**config.mk**
```make
export PLATFORM = ihp-sg13g2
export DESIGN_NAME = memory
export DESIGN_NICKNAME = d
export VERILOG_FILES = /design/src/rtl/mem_pkg.sv /design/src/rtl/mem_clear_seq.sv /design/src/rtl/memory.sv
export SDC_FILE = /design/constraint.sdc
export NUM_CORES = 1
export LEC_CHECK = 0
export BUFFER_PORTS_ARGS = -buffer_cell sg13g2_buf_1
export CAP_MARGIN = 20
export CELL_PAD_IN_SITES_DETAIL_PLACEMENT = 1
export CELL_PAD_IN_SITES_GLOBAL_PLACEMENT = 1
export CORE_MARGIN = 20
export CORE_UTILIZATION = 40
export DETAILED_ROUTE_END_ITERATION = 16
export PLACE_DENSITY = 0.73
export SLEW_MARGIN = 20
export SYNTH_ARGS = -nofsm -noshare
export SYNTH_HDL_FRONTEND = slang
export SYNTH_SLANG_ARGS = --single-unit
```
**constraint.sdc**
```tcl
create_clock -name clk -period 1.45 [get_ports clk]
set_input_delay 0.145 -clock clk [delete_from_list [all_inputs] [get_ports clk]]
set_output_delay 0.145 -clock clk [all_outputs]
set_load 0.01 [all_outputs]
```
**src/rtl/mem_pkg.sv**
```systemverilog
// mem_pkg: shared memory geometry defaults (also used by cpu) and the
// memory controller's state encoding.
package mem_pkg;
  localparam int MEM_ADDR_WIDTH = 6;
  localparam int MEM_DATA_WIDTH = 16;
  localparam logic MEM_ST_CLEAR = 1'b0;
  localparam logic MEM_ST_RUN   = 1'b1;
endpackage

```
**src/rtl/mem_clear_seq.sv**
```systemverilog
// mem_clear_seq: post-reset sweep that writes zero to every word, then parks in RUN.
module mem_clear_seq
  import mem_pkg::*;
#(
  parameter int ADDR_WIDTH = MEM_ADDR_WIDTH
) (
  input  logic                  clk,
  input  logic                  rst_n,
  output logic                  busy,
  output logic                  wr_en,
  output logic [ADDR_WIDTH-1:0] wr_addr
);
  logic                state;
  logic [ADDR_WIDTH:0] cnt;
  logic                done;
  assign busy    = state == MEM_ST_CLEAR;
  assign wr_en   = busy;
  assign wr_addr = cnt[ADDR_WIDTH-1:0];
  assign done    = busy && &cnt[ADDR_WIDTH-1:0];
  always_ff @(posedge clk or negedge rst_n) begin
    if (!rst_n) begin
      state <= MEM_ST_CLEAR;
      cnt   <= '0;
    end else if (busy) begin
      cnt   <= cnt + 1'b1;
      state <= done ? MEM_ST_RUN : MEM_ST_CLEAR;
    end
  end
endmodule

```
**src/rtl/memory.sv**
```systemverilog
// memory: single-port synchronous memory with read-first CPU port and loader port.
// Define MEM_CLEAR_EN to zero the array with a sweep after every reset.
module memory
  import mem_pkg::*;
#(
  parameter int ADDR_WIDTH = MEM_ADDR_WIDTH,
  parameter int DATA_WIDTH = MEM_DATA_WIDTH
) (
  input  logic                  clk,
  input  logic                  rst_n,
  input  logic                  we,
  input  logic [ADDR_WIDTH-1:0] addr,
  input  logic [DATA_WIDTH-1:0] data,
  output logic [DATA_WIDTH-1:0] out,
  input  logic                  ld_valid,
  output logic                  ld_ready,
  input  logic [ADDR_WIDTH-1:0] ld_addr,
  input  logic [DATA_WIDTH-1:0] ld_data,
  output logic                  busy
);
  logic [DATA_WIDTH-1:0] mem [2**ADDR_WIDTH];
  logic                  clr_we;
  logic [ADDR_WIDTH-1:0] clr_addr;
  logic                  ld_fire;
  logic                  wr_en;
  logic [ADDR_WIDTH-1:0] wr_addr;
  logic [DATA_WIDTH-1:0] wr_data;
`ifdef MEM_CLEAR_EN
  mem_clear_seq #(.ADDR_WIDTH(ADDR_WIDTH)) u_clear (
    .clk     (clk),
    .rst_n   (rst_n),
    .busy    (busy),
    .wr_en   (clr_we),
    .wr_addr (clr_addr)
  );
`else
  assign busy     = 1'b0;
  assign clr_we   = 1'b0;
  assign clr_addr = '0;
`endif
  assign ld_ready = ~busy;
  // Sweep owns the write port while busy; otherwise the loader beats the CPU.
  always_comb begin
    ld_fire = ld_valid && ld_ready;
    wr_en   = clr_we || ld_fire || (we && !busy);
    wr_addr = clr_we ? clr_addr : ld_fire ? ld_addr : addr;
    wr_data = clr_we ? '0 : ld_fire ? ld_data : data;
  end
  always_ff @(posedge clk) begin
    if (wr_en) mem[wr_addr] <= wr_data;
  end
  always_ff @(posedge clk or negedge rst_n) begin
    if (!rst_n) out <= '0;
    else out <= busy ? '0 : mem[addr];
  end
endmodule

```
==> impl_metrics.json, run 1 <==
{
  "status": "finished, violations left",
  "violations": "max-fanout violations",
  "critPathMaxFanout": 2,
  "taps": 0,
  "antenna_found_initial": 3,
  "finalCritPeriodShare": 0.960,
  "mostFrequentLayoutCells": "dfrbpq_1 (1,040), tiehi (1,025), o21ai_1 (745), nand2_1 (739), nor2_1 (356)",
  "cts_tree": "done",
  "yosysWarnings": 1,
  "clk_latency_ps": 410,
  "drt_pre_antenna_iters": 5,
  "grt_pass1_wl_um": 312000,
  "holdWs_ps": 109,
  "die-height_um": 517,
  "num_rows": 125,
  "drt_iter0_markers": 1754,
  "fmaxAchievable_mhz": 719,
  "hpwl_um": 163000,
  "grt-ovfl-total": 0,
  "first_global_vias": 38500,
  "die_area_um2": 268000,
  "hp-class": "input port to flip-flop",
  "cp-end-kind": "flip-flop",
  "grt_max_degree": 17,
  "fin_nets": 6072,
  "drv_cap": 0,
  "finalSetupViolCount": 0,
  "path_clk_slew_ps": 20,
  "worst_setup_path_start_kind": "flip-flop",
  "drc": 0,
  "critPathLaunch": "mem[15][2]",
  "wirelength_um": 213000,
  "cts_buffers": 179,
  "p_leak_nw": 7320,
  "ir_worst_vdd_mv": 20.3,
  "start_util": 0.404,
  "min_period_ps": 1390,
  "synth_cell_types": 36,
  "cts_root_buf": "buf_16",
  "vias": 36400,
  "layout-drive-gt1-share": 0.160,
  "syn_to_final_growth_pct": 25.7,
  "place_ws_ps": -563,
  "hp-start": "ld_data[11]",
  "fin_skew_ps": 6.58,
  "worst_pin_slew_ps": 538,
  "ios": 66,
  "relSlewSlack": 0.786,
  "hold_viol": 0,
  "io_buffers": 63,
  "report.final.slew_viol_count": 0,
  "drv_fanout": 1,
  "cp.arrival_ps": 1690,
  "viasPerCell": 6.04,
  "rsz0062_at_grt": "true",
  "ys_ff_latch": 1040,
  "cp.required_ps": 1750,
  "syn_inst": 4258,
  "synth_flop_cell": "dfrbpq_1",
  "wire_per_inst_um": 35.4,
  "synth-seq-area-share": 0.559,
  "fp.coreArea_um2": 225000,
  "clock_path_buffers": 4,
  "path_class": "flip-flop to flip-flop",
  "place.gp.congestion": 0.459,
  "grt_usage": 0.101,
  "syn_area_um2": 91200,
  "r2r_start": "mem[15][2]",
  "cts.sinks": 1040,
  "ant_nets": 0,
  "cts-htree-levels": 5,
  "power_density_nw_per_um2": 757,
  "final_common_cell": "dfrbpq_1",
  "synth_area_per_cell_um2": 21.4,
  "fin_ws_ps": 58.5,
  "die_x_um": 517
}
Yosys cell counts (all sizes together) (2+ instances only):
cell / n / share of area
mux2: 33 / 0.0066
a221oi: 9 / 0.0014
nor3: 17 / 0.0018
nor2: 372 / 0.030
mux4: 285 / 0.12
and2: 22 / 0.0022
nand3b: 4 / 0.00056
a21o: 3 / 0.00042
nand2: 743 / 0.059
dfrbpq: 1040 / 0.56
a21oi: 381 / 0.040
inv: 6 / 0.00036
buf: 491 / 0.094
or2: 6 / 0.00060
nand3: 6 / 0.00060
nor2b: 34 / 0.0038
or3: 2 / 0.00028
o21ai: 745 / 0.074
nand2b: 43 / 0.0043
a22oi: 11 / 0.0013
power breakdown:
group	switching (W)	internal, W
registers	0.00232	0.0472
logic	0.00496	0.00493
clock network	0.00910	0.0182
final timing paths:
path	endpoint	slack [ps]	cells after the start
setup / recovery	out[2]	60	7
hold / removal	mem[8][11]	110	4
setup reg to reg	out[2]	60	7
hold reg to reg	mem[9][8]	280	2
max in group asynchronous	out[8]	790	2
min in group asynchronous	out[2]	350	1
cell type report:
| cell class | instances | area [um^2] |
|---|---|---|
| diodes | 1 | 5.44 |
| clock buffers | 181 | 8210 |
| fillers | 13900 | 111000 |
| inverters | 6 | 32.7 |
| multi-input cells | 2719 | 31600 |
| flip-flops and latches | 1040 | 50900 |
| tie cells | 1026 | 7450 |
| repair buffers | 1052 | 16300 |
flip-flops by register name, summed over array words and instances (netlist names):
name and flops:
mem 1024, out 16
logic make-up (layout without fill, tap and decap cells):
group / Yosys count / count (layout) / share of synthesized area
simple gates: 1252 / 1252 / 0.104
compound gates: 1149 / 1149 / 0.117
flops: 1040 / 1040 / 0.559
buf+inv: 497 / 1239 / 0.0941
mux: 318 / 318 / 0.126
other cells: 2 / 1027 / 0.000159
metrics by stage:
stage / std cells / cell area [um^2] / TNS, ps / power [W] / util
4_1_cts: 6024 / 115000 / -33.4 / 0.0868 / 0.508
3_3_place_gp: 5838 / 106000 / -167180 / 0.0588 / 0.472
3_5_place_dp: 5839 / 106000 / -190650 / 0.0595 / 0.472
5_1_grt: 6024 / 115000 / -113 / 0.0893 / 0.508
6_report: 6025 / 115000 / 0 / 0.0867 / 0.508
2_1_floorplan: 5282 / 98600 / 0 / 0.0551 / -
repair_timing:
action | in CTS | in global routing
endpoints found under the setup margin | 2 | 3
resized for setup | 1 | 2
hold buffers | 1 | 0
pin swaps | 1 | 2
setup buffers | 4 | 0
endpoints found under the hold margin | 1 | 0
critical path: stages, from the launching register on:
cell and delay (ps):
dfrbpq_1 190, mux4_1 220, nand2b_1 100, o21ai_1 70, a221oi_1 380, buf_2 170
o21ai_1 100, nand2_1 50
layer usage:
layer	up-vias	track usage	wire length (um)
Metal5	-	0	49
Metal1	18500	-	-
Metal2	17300	0.261	120000
Metal3	613	0.154	88500
Metal4	12	0.00111	5030
No activity file was read; power rests on OpenSTA's default activity.
==> run 2: changes to the inputs <==
--- a/config.mk
+++ b/config.mk
@@ -13,4 +13,5 @@
 export CORE_UTILIZATION = 40
+export CTS_CLUSTER_SIZE = 4
 export DETAILED_ROUTE_END_ITERATION = 16
-export PLACE_DENSITY = 0.73
+export PLACE_DENSITY_LB_ADDON = 0.3
 export SLEW_MARGIN = 20
==> constraint.sdc (replaced) <==
create_clock -name clk -period 1.45 [get_ports clk]
set_input_delay 0.0725 -clock clk [delete_from_list [all_inputs] [get_ports clk]]
set_output_delay 0.0725 -clock clk [all_outputs]
set_load 0.01 [all_outputs]
==> run 2 against run 1 <==
  * The flow still finishes with violations (max-fanout violations)
  * Clock power up 75%
  * Setup slack better by 12 ps
  * Sequential share of layout area down 2.8 points
  * Clock-buffer cell count up 172
  * Final area up 6.8%
  * Sequential cell count unchanged
  * Die area unchanged
  * Non-clock buffer count down 12
  * Worst hold slack better by 17 ps
  * Largest cell class unchanged
==> impl_metrics.json, run 2 (synthesis gave the netlist of run 1 again) <==
{
  "viasPerCell": 5.94,
  "io_buffers": 63,
  "worst_path_max_delay_cell": "dlygate4sd3_1",
  "cts_tree": "done",
  "report.final.slew_viol_count": 0,
  "drt_pre_antenna_iters": 5,
  "ant_nets": 0,
  "vias": 36700,
  "crit_chain": "dlygate4sd3_1 -> buf_1 -> buf_8 -> nand2b_1 -> o21ai_1 -> and2_1 -> buf_1 -> nand2b_1 -> buf_4 -> buf_1 -> o21ai_1",
  "layout-drive-gt1-share": 0.183,
  "fillers": 13500,
  "worst_setup_path_start_kind": "input port",
  "final_util": 0.543,
  "fin_nets": 6222,
  "cts.sinks": 1040,
  "clk_latency_ps": 430,
  "ios": 66,
  "top_register": "mem",
  "syn_to_final_growth_pct": 34.3,
  "finalSetupViolCount": 0,
  "die_x_um": 517,
  "grt_pass1_wl_um": 316000,
  "relSlewSlack": 0.853,
  "path_clk_slew_ps": 20,
  "cp.arrival_ps": 1660,
  "status": "finished, violations left",
  "start_util": 0.404,
  "num_rows": 125,
  "rsz0062_at_grt": "true",
  "taps": 0,
  "die_area_um2": 268000,
  "hp-class": "input port to flip-flop",
  "grt-ovfl-total": 0,
  "hpwl_um": 162000,
  "drc": 0,
  "final_cell_area_um2": 122000,
  "antenna_found_initial": 4,
  "finalCritPeriodShare": 0.951,
  "final_common_cell": "dfrbpq_1",
  "fin_skew_ps": 17.4,
  "cts-htree-levels": 6,
  "first_global_vias": 39300,
  "place.gp.congestion": 0.484,
  "violations": "max-fanout violations",
  "drv_cap": 0,
  "worst_pin_slew_ps": 368,
  "cts_buffers": 341,
  "p_leak_nw": 7030,
  "clock_path_buffers": 4,
  "mostFrequentLayoutCells": "dfrbpq_1 (1,036), tiehi (1,025), o21ai_1 (745), nand2_1 (739), buf_16 (386)",
  "hold_viol": 0,
  "die-height_um": 517,
  "power_density_nw_per_um2": 878,
  "multi_input_area_um2": 31600,
  "cts_root_buf": "buf_16",
  "final-seq-area_um2": 51000,
  "drt_iter0_markers": 1591,
  "cp.required_ps": 1730,
  "ir_worst_vdd_mv": 22.4,
  "grt_max_degree": 17,
  "place_area_um2": 106000,
  "wirelength_um": 216000,
  "critPathMaxFanout": 7,
  "top_regs": "mem (1024), out (16)",
  "fp.coreArea_um2": 225000,
  "diodes": 0,
  "largest_reg_flops": 1024,
  "min_period_ps": 1380,
  "path_class": "input port to flip-flop",
  "cp_common_cell": "buf_1",
  "grt_usage": 0.103,
  "drv_fanout": 1,
  "cpPeakStageDelay_ps": 360,
  "wire_per_inst_um": 34.9,
  "fmaxAchievable_mhz": 725,
  "cp-end-kind": "flip-flop"
}
==> run 2: cell count changes in the layout (fill, tap and decap cells not counted), sizes merged <==
cell and change:
buf +142, antennanp -1, dlygate4sd3 +18
==> run 2: critical path, delay by kind of cell <==
kind	cells	cell delay (ps)
buffers and inverters	6	930
and+or+nand+nor	3	410
AOI/OAI and AO/OA	2	240
==> run 2: layout make-up <==
| type | count | area share |
|---|---|---|
| tie cells | 1026 | 0.0608 |
| repair buffers | 1040 | 0.134 |
| inverters | 6 | 0.000267 |
| multi-input cells | 2719 | 0.258 |
| clock buffers | 353 | 0.131 |
| flip-flops and latches | 1040 | 0.416 |
==> run 2: report_power, final <==
part           switching (W)  total, W  internal (W)
clock                 0.0127    0.0479        0.0353
combinational        0.00500   0.00996       0.00496
sequential           0.00236    0.0497        0.0473
total                 0.0200     0.108        0.0875
==> run 2: path summary, 6_finish.rpt <==
path                       slack [ps]  cells past startpoint        start          end
min in group asynchronous         490                      2        rst_n      out[11]
setup / recovery                   70                     11      addr[5]   mem[31][4]
max in group asynchronous         740                      3        rst_n      out[15]
setup reg to reg                  130                      7  mem[11][10]      out[10]
hold reg to reg                   280                      2   mem[43][3]   mem[43][3]
hold / removal                    130                      5  ld_data[15]  mem[41][15]
==> run 2: stage by stage <==
stage | instances | setup TNS [ps] | power (W) | hold WS, ps | setup slack [ps]
6_report | 6184 | 0 | 0.108 | 126 | 70.5
5_1_grt | 6184 | -1.38 | 0.111 | 26.6 | -1.38
4_1_cts | 6183 | 0 | 0.108 | 10.9 | 56.3
3_5_place_dp | 5811 | -21510 | 0.0596 | 276 | -350
3_3_place_gp | 5809 | -10520 | 0.0590 | 270 | -350
2_1_floorplan | 5282 | 0 | 0.0551 | 170 | 277
==> run 2: layer usage <==
metal   GRT usage  wire (um)  up-vias
Metal5          0         71        -
Metal4    0.00156       3880       12
Metal3      0.164      92800      459
Metal2      0.256     119000    17400
Metal1          -          -    18800
==> run 2: what timing repair did <==
item	4_1_cts	5_1_grt
hold endpoints to repair	36	0
hold buffers	19	0
endpoints found under the setup margin	0	1
setup buffers	0	1
gates resized for setup	0	4
==> run 3: changes to the inputs <==
- PLACE_DENSITY: default -> 0.65
- PLACE_DENSITY_LB_ADDON: 0.3 -> default
==> run 3 against run 2 <==
  * The run still ends with max-fanout violations unresolved
  * Die area stayed put
  * Sequential power about the same
  * Sequential share of layout area down 0.12 points
  * Largest cell class unchanged
  * Largest power group unchanged
==> impl_metrics.json, run 3 (synthesis gave the netlist of run 1 again) <==
{
  "cp-end-kind": "flip-flop",
  "cts_buffers": 341,
  "grt_pass1_wl_um": 321000,
  "final_common_cell": "dfrbpq_1",
  "cts_tree": "done",
  "clk_latency_ps": 430,
  "path_delay_family": "buffers and inverters",
  "top_register": "mem",
  "r2r_start": "mem[40][12]",
  "grt_usage": 0.105,
  "critPathMaxFanout": 8,
  "p_sw_frac": 0.185,
  "first_global_vias": 39300,
  "crit_chain": "buf_1 -> buf_8 -> buf_8 -> buf_8 -> buf_1 -> mux4_1 -> nor3_1 -> or4_1 -> nor2b_2 -> or3_1",
  "start_util": 0.404,
  "worst_path_max_delay_cell": "or4_1",
  "layout-drive-gt1-share": 0.184,
  "worst_setup_path_start_kind": "input port",
  "fin_nets": 6201,
  "final_cell_area_um2": 123000,
  "hpwl_um": 164000,
  "tns_ps": 0,
  "p_leak_nw": 7040,
  "rr_worst_depth": 7,
  "fmaxAchievable_mhz": 724,
  "drt_pre_antenna_iters": 5,
  "cp.arrival_ps": 1700,
  "fin_ws_ps": 68.3,
  "antenna_found_initial": 4,
  "postCtsSetupBuffers": 0,
  "viasPerCell": 5.93,
  "drv_fanout": 1,
  "io_buffers": 63,
  "cp.required_ps": 1770,
  "seqPwrFrac": 0.461,
  "violations": "max-fanout violations",
  "relSlewSlack": 0.849,
  "wirelength_um": 219000,
  "mostFrequentLayoutCells": "dfrbpq_1 (1,040), tiehi (1,025), o21ai_1 (745), nand2_1 (739), buf_16 (411)",
  "crit_end": "out[12]",
  "die_x_um": 517,
  "place_area_um2": 107000,
  "worst_pin_slew_ps": 378,
  "die-height_um": 517,
  "highest_layer": "Metal5",
  "hold_viol": 0,
  "min_period_ps": 1380,
  "ios": 66,
  "power_density_nw_per_um2": 875,
  "place_ws_ps": -604,
  "drc": 0,
  "cts-htree-levels": 6,
  "hp-class": "input port to flip-flop",
  "grt-ovfl-total": 0,
  "fin_skew_ps": 18.7,
  "place.gp.congestion": 0.467,
  "cp_common_cell": "buf_8",
  "rr_endpoint": "out[12]",
  "cts_root_buf": "buf_16",
  "drt_iter0_markers": 1601,
  "largest_reg_flops": 1024,
  "clock_path_buffers": 4,
  "taps": 0,
  "wl_metal3_um": 95500,
  "grt_max_degree": 17,
  "finalCritPeriodShare": 0.953,
  "vias": 36500,
  "drv_cap": 0,
  "num_rows": 125,
  "power.share.clock": 0.446,
  "fp.coreArea_um2": 225000,
  "path_clk_slew_ps": 20,
  "route.metal4.wl_um": 3700,
  "ir_worst_vdd_mv": 27.8,
  "top_regs": "mem (1024), out (16)",
  "r2r_slack_ps": 120,
  "worst-path-buf-inv": 5,
  "wl_metal2_um": 120000,
  "die_area_um2": 268000,
  "critPathLaunch": "addr[0]",
  "p_int_w": 0.0876,
  "switchingPower_w": 0.0199,
  "status": "finished, violations left",
  "finalSetupViolCount": 0,
  "cts.sinks": 1040,
  "path_class": "input port to flip-flop",
  "cpPeakStageDelay_ps": 340,
  "finalPower_w": 0.107,
  "diodes": 0,
  "path_depth": 10,
  "wire_per_inst_um": 35.5,
  "combPwrFrac": 0.093,
  "ant_nets": 0,
  "report.final.slew_viol_count": 0,
  "syn_to_final_growth_pct": 34.7,
  "rsz0062_at_grt": "false"
}
## run 3: cell count changes in the layout (fill, tap and decap cells not counted)
cell,before,now
buf_16,386,411
dfrbpq_2,4,0
nor2b_1,24,23
dfrbpq_1,1036,1040
dlygate4sd3_1,19,15
and2_1,21,20
buf_1,311,287
buf_2,132,163
buf_4,191,155
and2_2,1,2
buf_8,354,340
nor2b_2,10,11
dlygate4sd2_1,0,1
## run 3: worst min path at each step
stage / cells past startpoint / endpoint / from / slack, ps
floorplan: 0 / out[0] / rst_n / 170
global placement: 2 / mem[18][3] / mem[18][3] / 270
detailed placement: 2 / mem[0][1] / mem[0][1] / 280
CTS: 5 / mem[8][7] / ld_data[7] / 4
global route: 5 / mem[17][7] / ld_data[7] / 20
finish: 5 / mem[21][8] / data[8] / 90
## run 3: area by class of cell
class | instances | area [um^2]
Fill cell | 13400 | 103000
Sequential cell | 1040 | 50900
Multi-Input combinational cell | 2719 | 31600
Timing Repair Buffer | 1019 | 16700
Clock buffer | 353 | 16000
Tie cell | 1026 | 7450
Inverter | 6 | 32.7
## run 3: through the flow
step	utilization	hold slack, ps	std cells
after global routing	0.545	23.2	6163
after floorplan	-	170	5282
final	0.545	89.9	6163
after global placement	0.472	271	5791
after detailed placement	0.472	276	5794
after CTS	0.545	4.29	6163
## run 3: power by group through the flow
stage               Clock (W)  Sequential [W]  Combinational [W]
finish                 0.0480          0.0496            0.00996
global route           0.0495          0.0500             0.0110
CTS                    0.0481          0.0496            0.00996
detailed placement          0          0.0498            0.00974
global placement            0          0.0496            0.00938
floorplan                   0          0.0488            0.00632
## run 3: metal layers
metal   vias up  global-route usage
Metal1    18800                   -
Metal2    17300               0.260
Metal3      458               0.168
Metal4        2             0.00107
Metal5        -                   0
## run 3: repair_timing
item	in CTS	in global routing
endpoints found under the hold margin	21	0
cloned	0	0
resized for setup	1	5
pin swaps	0	0
endpoints found under the setup margin	1	128
hold buffers	16	0
## run 3: worst register-to-register path, stage delays in order, from the launching register on
cell	delay [ps]
dfrbpq_1	180
mux4_1	170
mux2_1	110
nor2_1	40
buf_2	110
or4_1	300
nor2b_2	170
or3_1	130
